### src/rtl/alu_exec_unit.sv
// EX-stage ALU: RV32I ALU/branch decode + execute, with an iterative
// M-extension multiply/divide unit that stalls the pipe via busy/in_ready.
//
// Ports:
//   clk, rst           rising-edge clock, async active-high reset
//   in_valid/in_ready  operation handshake (in_ready = !busy)
//   alu_op, funct7,
//   funct3             decode inputs
//   op_a, op_b         rs1 / rs2-or-immediate operands
//   flush              drop presented op, abort in-flight MDU op
//   out_valid          one-cycle pulse: result/flags valid
//   result             result, held between pulses
//   branch_taken       compare outcome for alu_op=01
//   illegal_op         undecodable combination
//   busy               iterative op in flight
module alu_exec_unit #(
  parameter int XLEN   = 32,
  parameter bit EN_MDU = 1'b1
) (
  input  logic            clk,
  input  logic            rst,
  input  logic            in_valid,
  output logic            in_ready,
  input  logic [1:0]      alu_op,
  input  logic [6:0]      funct7,
  input  logic [2:0]      funct3,
  input  logic [XLEN-1:0] op_a,
  input  logic [XLEN-1:0] op_b,
  input  logic            flush,
  output logic            out_valid,
  output logic [XLEN-1:0] result,
  output logic            branch_taken,
  output logic            illegal_op,
  output logic            busy
);

  localparam int SW = $clog2(XLEN);

  typedef enum logic [1:0] {
    IDLE, LOAD, ITER, FIX
  } state_t;

  typedef enum logic [3:0] {
    OP_ADD, OP_SUB, OP_SLL, OP_SLT,
    OP_SLTU, OP_XOR, OP_SRL, OP_SRA,
    OP_OR, OP_AND, OP_BR, OP_MDU,
    OP_ILL
  } op_t;

  function automatic op_t base_op(
    input logic [2:0] f3
  );
    op_t o;
    unique case (f3)
      3'b000:  o = OP_ADD;
      3'b001:  o = OP_SLL;
      3'b010:  o = OP_SLT;
      3'b011:  o = OP_SLTU;
      3'b100:  o = OP_XOR;
      3'b101:  o = OP_SRL;
      3'b110:  o = OP_OR;
      default: o = OP_AND;
    endcase
    return o;
  endfunction

  state_t state_q, state_d;
  op_t    op;

  logic            accept;
  logic [XLEN-1:0] alu_res;
  logic            taken;
  logic [SW-1:0]   shamt;

  // MDU datapath
  logic [2:0]      kind;
  logic [XLEN-1:0] a_raw, b_raw;
  logic [XLEN-1:0] hi, lo, m;
  logic [SW-1:0]   cnt;
  logic            neg_p, neg_r, b_zero;

  logic            a_sgn, b_sgn, a_neg, b_neg;
  logic [XLEN-1:0] a_mag, b_mag;
  logic [XLEN:0]   mul_sum, div_r, div_d;
  logic [2*XLEN-1:0] prod, prod_fix;
  logic [XLEN-1:0] quo, rem, mdu_res;

  assign busy     = (state_q != IDLE);
  assign in_ready = ~busy;
  assign accept   = in_valid & in_ready & ~flush;
  assign shamt    = op_b[SW-1:0];

  always_comb begin
    op = OP_ILL;
    unique case (alu_op)
      2'b00: op = OP_ADD;
      2'b01: begin
        if (funct3[2:1] != 2'b01)
          op = OP_BR;
      end
      2'b10: begin
        unique case (funct7)
          7'b0000000: op = base_op(funct3);
          7'b0100000: begin
            if (funct3 == 3'b000)
              op = OP_SUB;
            else if (funct3 == 3'b101)
              op = OP_SRA;
          end
          7'b0000001: begin
            if (EN_MDU)
              op = OP_MDU;
          end
          default: op = OP_ILL;
        endcase
      end
      default: begin
        op = base_op(funct3);
        if (funct3 == 3'b001 &&
            funct7 != 7'b0000000)
          op = OP_ILL;
        if (funct3 == 3'b101) begin
          if (funct7 == 7'b0000000)
            op = OP_SRL;
          else if (funct7 == 7'b0100000)
            op = OP_SRA;
          else
            op = OP_ILL;
        end
      end
    endcase
  end

  always_comb begin
    alu_res = '0;
    unique case (op)
      OP_ADD:  alu_res = op_a + op_b;
      OP_SUB,
      OP_BR:   alu_res = op_a - op_b;
      OP_SLL:  alu_res = op_a << shamt;
      OP_SLT:  alu_res = {{(XLEN-1){1'b0}},
                 $signed(op_a) < $signed(op_b)};
      OP_SLTU: alu_res = {{(XLEN-1){1'b0}},
                 op_a < op_b};
      OP_XOR:  alu_res = op_a ^ op_b;
      OP_SRL:  alu_res = op_a >> shamt;
      OP_SRA:  alu_res = $signed(op_a) >>> shamt;
      OP_OR:   alu_res = op_a | op_b;
      OP_AND:  alu_res = op_a & op_b;
      default: alu_res = '0;
    endcase
  end

  always_comb begin
    logic eq, lt, ltu;
    eq    = (op_a == op_b);
    lt    = $signed(op_a) < $signed(op_b);
    ltu   = op_a < op_b;
    taken = 1'b0;
    unique case (funct3)
      3'b000:  taken = eq;
      3'b001:  taken = ~eq;
      3'b100:  taken = lt;
      3'b101:  taken = ~lt;
      3'b110:  taken = ltu;
      3'b111:  taken = ~ltu;
      default: taken = 1'b0;
    endcase
    if (op != OP_BR)
      taken = 1'b0;
  end

  // Operand signedness by funct3: MULHU, DIVU, REMU unsigned;
  // MULHSU has only rs1 signed.
  assign a_sgn = ~(kind[0] & (kind[1] | kind[2]));
  assign b_sgn = a_sgn & (kind != 3'b010);
  assign a_neg = a_sgn & a_raw[XLEN-1];
  assign b_neg = b_sgn & b_raw[XLEN-1];
  assign a_mag = a_neg ? -a_raw : a_raw;
  assign b_mag = b_neg ? -b_raw : b_raw;

  // Multiply: {hi,lo} shifts right, lo holds the multiplier.
  // Divide: hi is the partial remainder, lo the dividend/quotient.
  assign mul_sum = {1'b0, hi} +
                   (lo[0] ? {1'b0, m} : '0);
  assign div_r   = {hi, lo[XLEN-1]};
  assign div_d   = div_r - {1'b0, m};

  assign prod     = {hi, lo};
  assign prod_fix = neg_p ? -prod : prod;
  assign quo      = b_zero ? '1 :
                    (neg_p ? -lo : lo);
  assign rem      = neg_r ? -hi : hi;

  always_comb begin
    mdu_res = rem;
    unique case (kind)
      3'b000:  mdu_res = prod_fix[XLEN-1:0];
      3'b001,
      3'b010,
      3'b011:  mdu_res = prod_fix[2*XLEN-1:XLEN];
      3'b100,
      3'b101:  mdu_res = quo;
      default: mdu_res = rem;
    endcase
  end

  always_comb begin
    state_d = state_q;
    unique case (state_q)
      IDLE: begin
        if (accept && op == OP_MDU)
          state_d = LOAD;
      end
      LOAD: state_d = ITER;
      ITER: begin
        if (cnt == '0)
          state_d = FIX;
      end
      default: state_d = IDLE;
    endcase
    if (flush)
      state_d = IDLE;
  end

  always_ff @(posedge clk or posedge rst) begin
    if (rst)
      state_q <= IDLE;
    else
      state_q <= state_d;
  end

  always_ff @(posedge clk or posedge rst) begin
    if (rst) begin
      kind   <= '0;
      a_raw  <= '0;
      b_raw  <= '0;
      hi     <= '0;
      lo     <= '0;
      m      <= '0;
      cnt    <= '0;
      neg_p  <= 1'b0;
      neg_r  <= 1'b0;
      b_zero <= 1'b0;
    end else begin
      unique case (state_q)
        IDLE: begin
          if (accept) begin
            kind  <= funct3;
            a_raw <= op_a;
            b_raw <= op_b;
          end
        end
        LOAD: begin
          neg_p  <= a_neg ^ b_neg;
          neg_r  <= a_neg;
          b_zero <= (b_raw == '0);
          hi     <= '0;
          lo     <= kind[2] ? a_mag : b_mag;
          m      <= kind[2] ? b_mag : a_mag;
          cnt    <= SW'(XLEN-1);
        end
        ITER: begin
          cnt <= cnt - 1'b1;
          if (!kind[2]) begin
            {hi, lo} <= {mul_sum,
                         lo[XLEN-1:1]};
          end else if (!div_d[XLEN]) begin
            hi <= div_d[XLEN-1:0];
            lo <= {lo[XLEN-2:0], 1'b1};
          end else begin
            hi <= div_r[XLEN-1:0];
            lo <= {lo[XLEN-2:0], 1'b0};
          end
        end
        default: ;
      endcase
    end
  end

  always_ff @(posedge clk or posedge rst) begin
    if (rst) begin
      out_valid    <= 1'b0;
      result       <= '0;
      branch_taken <= 1'b0;
      illegal_op   <= 1'b0;
    end else begin
      out_valid    <= 1'b0;
      branch_taken <= 1'b0;
      illegal_op   <= 1'b0;
      if (accept && op != OP_MDU) begin
        out_valid    <= 1'b1;
        result       <= alu_res;
        branch_taken <= taken;
        illegal_op   <= (op == OP_ILL);
      end else if (state_q == FIX &&
                   !flush) begin
        out_valid <= 1'b1;
        result    <= mdu_res;
      end
    end
  end

endmodule

### config.mk
export PLATFORM = ihp-sg13g2
export DESIGN_NAME = alu_exec_unit
export DESIGN_NICKNAME = d
export VERILOG_FILES = /design/src/rtl/alu_exec_unit.sv
export SDC_FILE = /design/constraint.sdc
export NUM_CORES = 2
export LEC_CHECK = 0
export ABC_CLOCK_PERIOD_IN_PS = 4350
export BUFFER_PORTS_ARGS = -buffer_cell sg13g2_buf_2
export CAP_MARGIN = 15
export CELL_PAD_IN_SITES_DETAIL_PLACEMENT = 0
export CELL_PAD_IN_SITES_GLOBAL_PLACEMENT = 1
export CORE_ASPECT_RATIO = 2
export CORE_MARGIN = 22
export CORE_UTILIZATION = 45
export DETAILED_ROUTE_END_ITERATION = 10
export HOLD_SLACK_MARGIN = 0.12
export PLACE_DENSITY = 0.88
export SKIP_CTS_REPAIR_TIMING = 1
export SYNTH_ARGS = -nofsm -noshare
export SYNTH_HDL_FRONTEND = slang
export SYNTH_SLANG_ARGS = --single-unit
### constraint.sdc
create_clock -name clk -period 4.35 [get_ports clk]
set_clock_uncertainty 0.05 [all_clocks]
set_input_delay 0.87 -clock clk [delete_from_list [all_inputs] [get_ports clk]]
set_output_delay 0.87 -clock clk [all_outputs]
set_load 0.005 [all_outputs]
==> metrics <==
status=completed; Post-Syn Instances=3985; most common cell after layout, fill and taps aside=o21ai_1; Metal4 usage=0.05798; placed cells=3962; Sw Ratio=0.3404; Area after DPL=47030 um^2; Metal2 GRT Util=0.3635; crit-path max FO=8; most frequent cells in the layout=o21ai_1, nand2_1, buf_1, nor2_1, a21oi_1; share of cells above drive strength 1=0.04606; Setup CP Type=input port to flop; Ports=117; worst slew pin tran=0.6883 ns; area grow syn2layout=2.061%; max-cap viol count=0; CP required=4.44 ns; Fin. Hold Viols=0; Post-route DRC=0; Initial Util=0.4531; nets=4075; Int Pwr=5390 uW; Die Area=137900 um^2; Final ANT Viol Nets=0; Critical Path Start=funct3[2]; CP startpoint kind=input port; Tcrit/Tclk final=0.8764; dpl ws=0.3289 ns; clk sinks=208; via count=30150; PwrDens=168.5 nW/um^2; Crit. End Element=flop; total CTS buffers=31; Core Util, Final=0.4624; syn_area_per_cell=11.93 um^2; synthesized cell area=47540 um^2; DRT Wirelength=140.7 mm; # setup viols final=0; WL Metal4=29.67 mm; clock latency on the worst-skew pair=0.26 ns; n_taps=0; RSZ-0062 raised after global routing=false; peak supply drop=4.658 mV; combinational power share=0.384; Metal3 GRT Util=0.1321; fin crit period=3.812 ns; final worst setup slack=0.5378 ns; CTS root buffer=buf_16; GRT Max-Usage Layer=Metal2; fin cells=3995; Post-synth top flop=dfrbpq_1; Site Rows=121; Die Span X=273.8 um; top cell type's share of synthesized area=0.2143; Routability Congestion=0.6184; Synth area leaders=dfrbpq_1, o21ai_1, mux2_1; Final Instance Area=48520 um^2; Peak Freq=0.2623 GHz; max-slew violation count=0; max-fanout violation count=0; hpwl dp=119.5 mm; CTS tree=done; worst path arrival time=3.91 ns; number of global-route vias before repair=26300; first-pass GRT wire length=203.3 mm; Metal3 wire len=42.95 mm; register share of total power=0.405; Clock H-tree levels=2; GR Overflow Total=0; leading area contributor after synthesis=dfrbpq_1; Metal2 Wirelength=67.86 mm; Distinct cells, synth=39; core region area=104900 um^2; n_diodes=0; clk buf depth=3; height of the die=503.7 um; Hold Path Class=flop to flop; Clock transition at path regs=0.03 ns; 1st-iter DRT viols=3189; count of input and output buffers=116; drt pass-1 iters=6; vias per cell=7.547; GRT Resource Usage Total=0.1298; Pleak=3.673 uW; warning count from the yosys run=1; Hold Crit Start=b_raw[12]$_DFFE_PP0P_; NetSw=2783 uW; R2R Path Start=lo[0]$_DFFE_PP0P_; Seq/Total Area, Yosys=0.2143; syn nets=4065; worst reg2reg setup slack=1.00 ns; number of synthesized register bits=208; drt wl/cell=35.22 um; antenna violations before repair=0; pin count of the biggest net entering global routing=9; Clock Power Share=0.212; setup TNS=0 ns; worst rel slew slack=0.7255
sequential cells by signal (all words and copies together), names as in the netlist:
| signal | flops |
|---|---|
| illegal_op | 1 |
| neg_r | 1 |
| state_q | 2 |
| cnt | 5 |
| hi | 32 |
| m | 32 |
| branch_taken | 1 |
| out_valid | 1 |
| neg_p | 1 |
| a_raw | 32 |
| lo | 32 |
| result | 32 |
| b_zero | 1 |
| kind | 3 |
| b_raw | 32 |
Yosys cell counts, drive strengths merged (107+ instances only):
cell	n
o21ai	450
a22oi	107
inv	138
nand2b	107
xnor2	201
buf	572
nand2	425
a21oi	312
mux2	202
nor2	374
a221oi	138
dfrbpq	208
worst max-delay path, cell delays in order:
cell	delay, ns
buf_2	0.07
buf_1	0.15
inv_1	0.14
buf_1	0.14
nand2_1	0.08
o21ai_1	0.08
a221oi_1	0.17
a21o_1	0.19
nor2_1	0.06
and2_1	0.12
nor2_1	0.54
o21ai_1	0.39
o21ai_1	0.32
nand4_1	0.18
a221oi_1	0.19
nor3_1	0.09
a21o_1	0.11
path summary, 6_finish.rpt:
kind,to,depth (start not counted)
worst max-delay path,result[10]$_DFFE_PP0P_,17
worst min-delay path,b_raw[12]$_DFFE_PP0P_,2
max in group asynchronous,b_raw[11]$_DFFE_PP0P_,7
min in group asynchronous,cnt[0]$_DFFE_PP0P_,2
worst max register to register,hi[30]$_DFFE_PP0P_,17
worst min register to register,b_raw[12]$_DFFE_PP0P_,2
cells by family after synthesis:
| logic type | count (synthesis) | synth area share |
|---|---|---|
| and+or+nand+nor | 1504 | 0.2706 |
| AOI/OAI and AO/OA | 1062 | 0.2269 |
| buffers and inverters | 710 | 0.1159 |
| xor gates and xnor gates | 291 | 0.08885 |
| muxes | 210 | 0.08351 |
| DFF | 208 | 0.2143 |
area by class of cell:
| class | instances | area [um^2] |
|---|---|---|
| inverters | 138 | 754.8 |
| clock buffers | 33 | 1497 |
| flip-flops and latches | 208 | 10190 |
| repair buffers | 549 | 4237 |
| fillers | 6779 | 56420 |
| multi-input cells | 3067 | 31850 |
through the flow:
| step | total power (uW) | hold slack (ns) |
|---|---|---|
| global route | 8569 | 0.2550 |
| detailed placement | 6393 | 0.2340 |
| floorplan | 5699 | 0.2125 |
| CTS | 8121 | 0.2409 |
| finish | 8177 | 0.2390 |
| global placement | 6354 | 0.2225 |
per-layer routing:
layer   vias to the layer above  part of all wire
Metal5                        -            0.0016
Metal1                    13760                 -
Metal2                    13870              0.48
Metal3                     2435              0.31
Metal4                       87              0.21
power groups by stage:
stage          sequential [uW]  clock [uW]  combinational, uW
2_1_floorplan             3100           0               2600
3_5_place_dp              3320           0               3070
4_1_cts                   3300        1730               3090
5_1_grt                   3340        1800               3430
3_3_place_gp              3320           0               3040
6_report                  3310        1730               3140
Power figures use the tool's default switching activity.
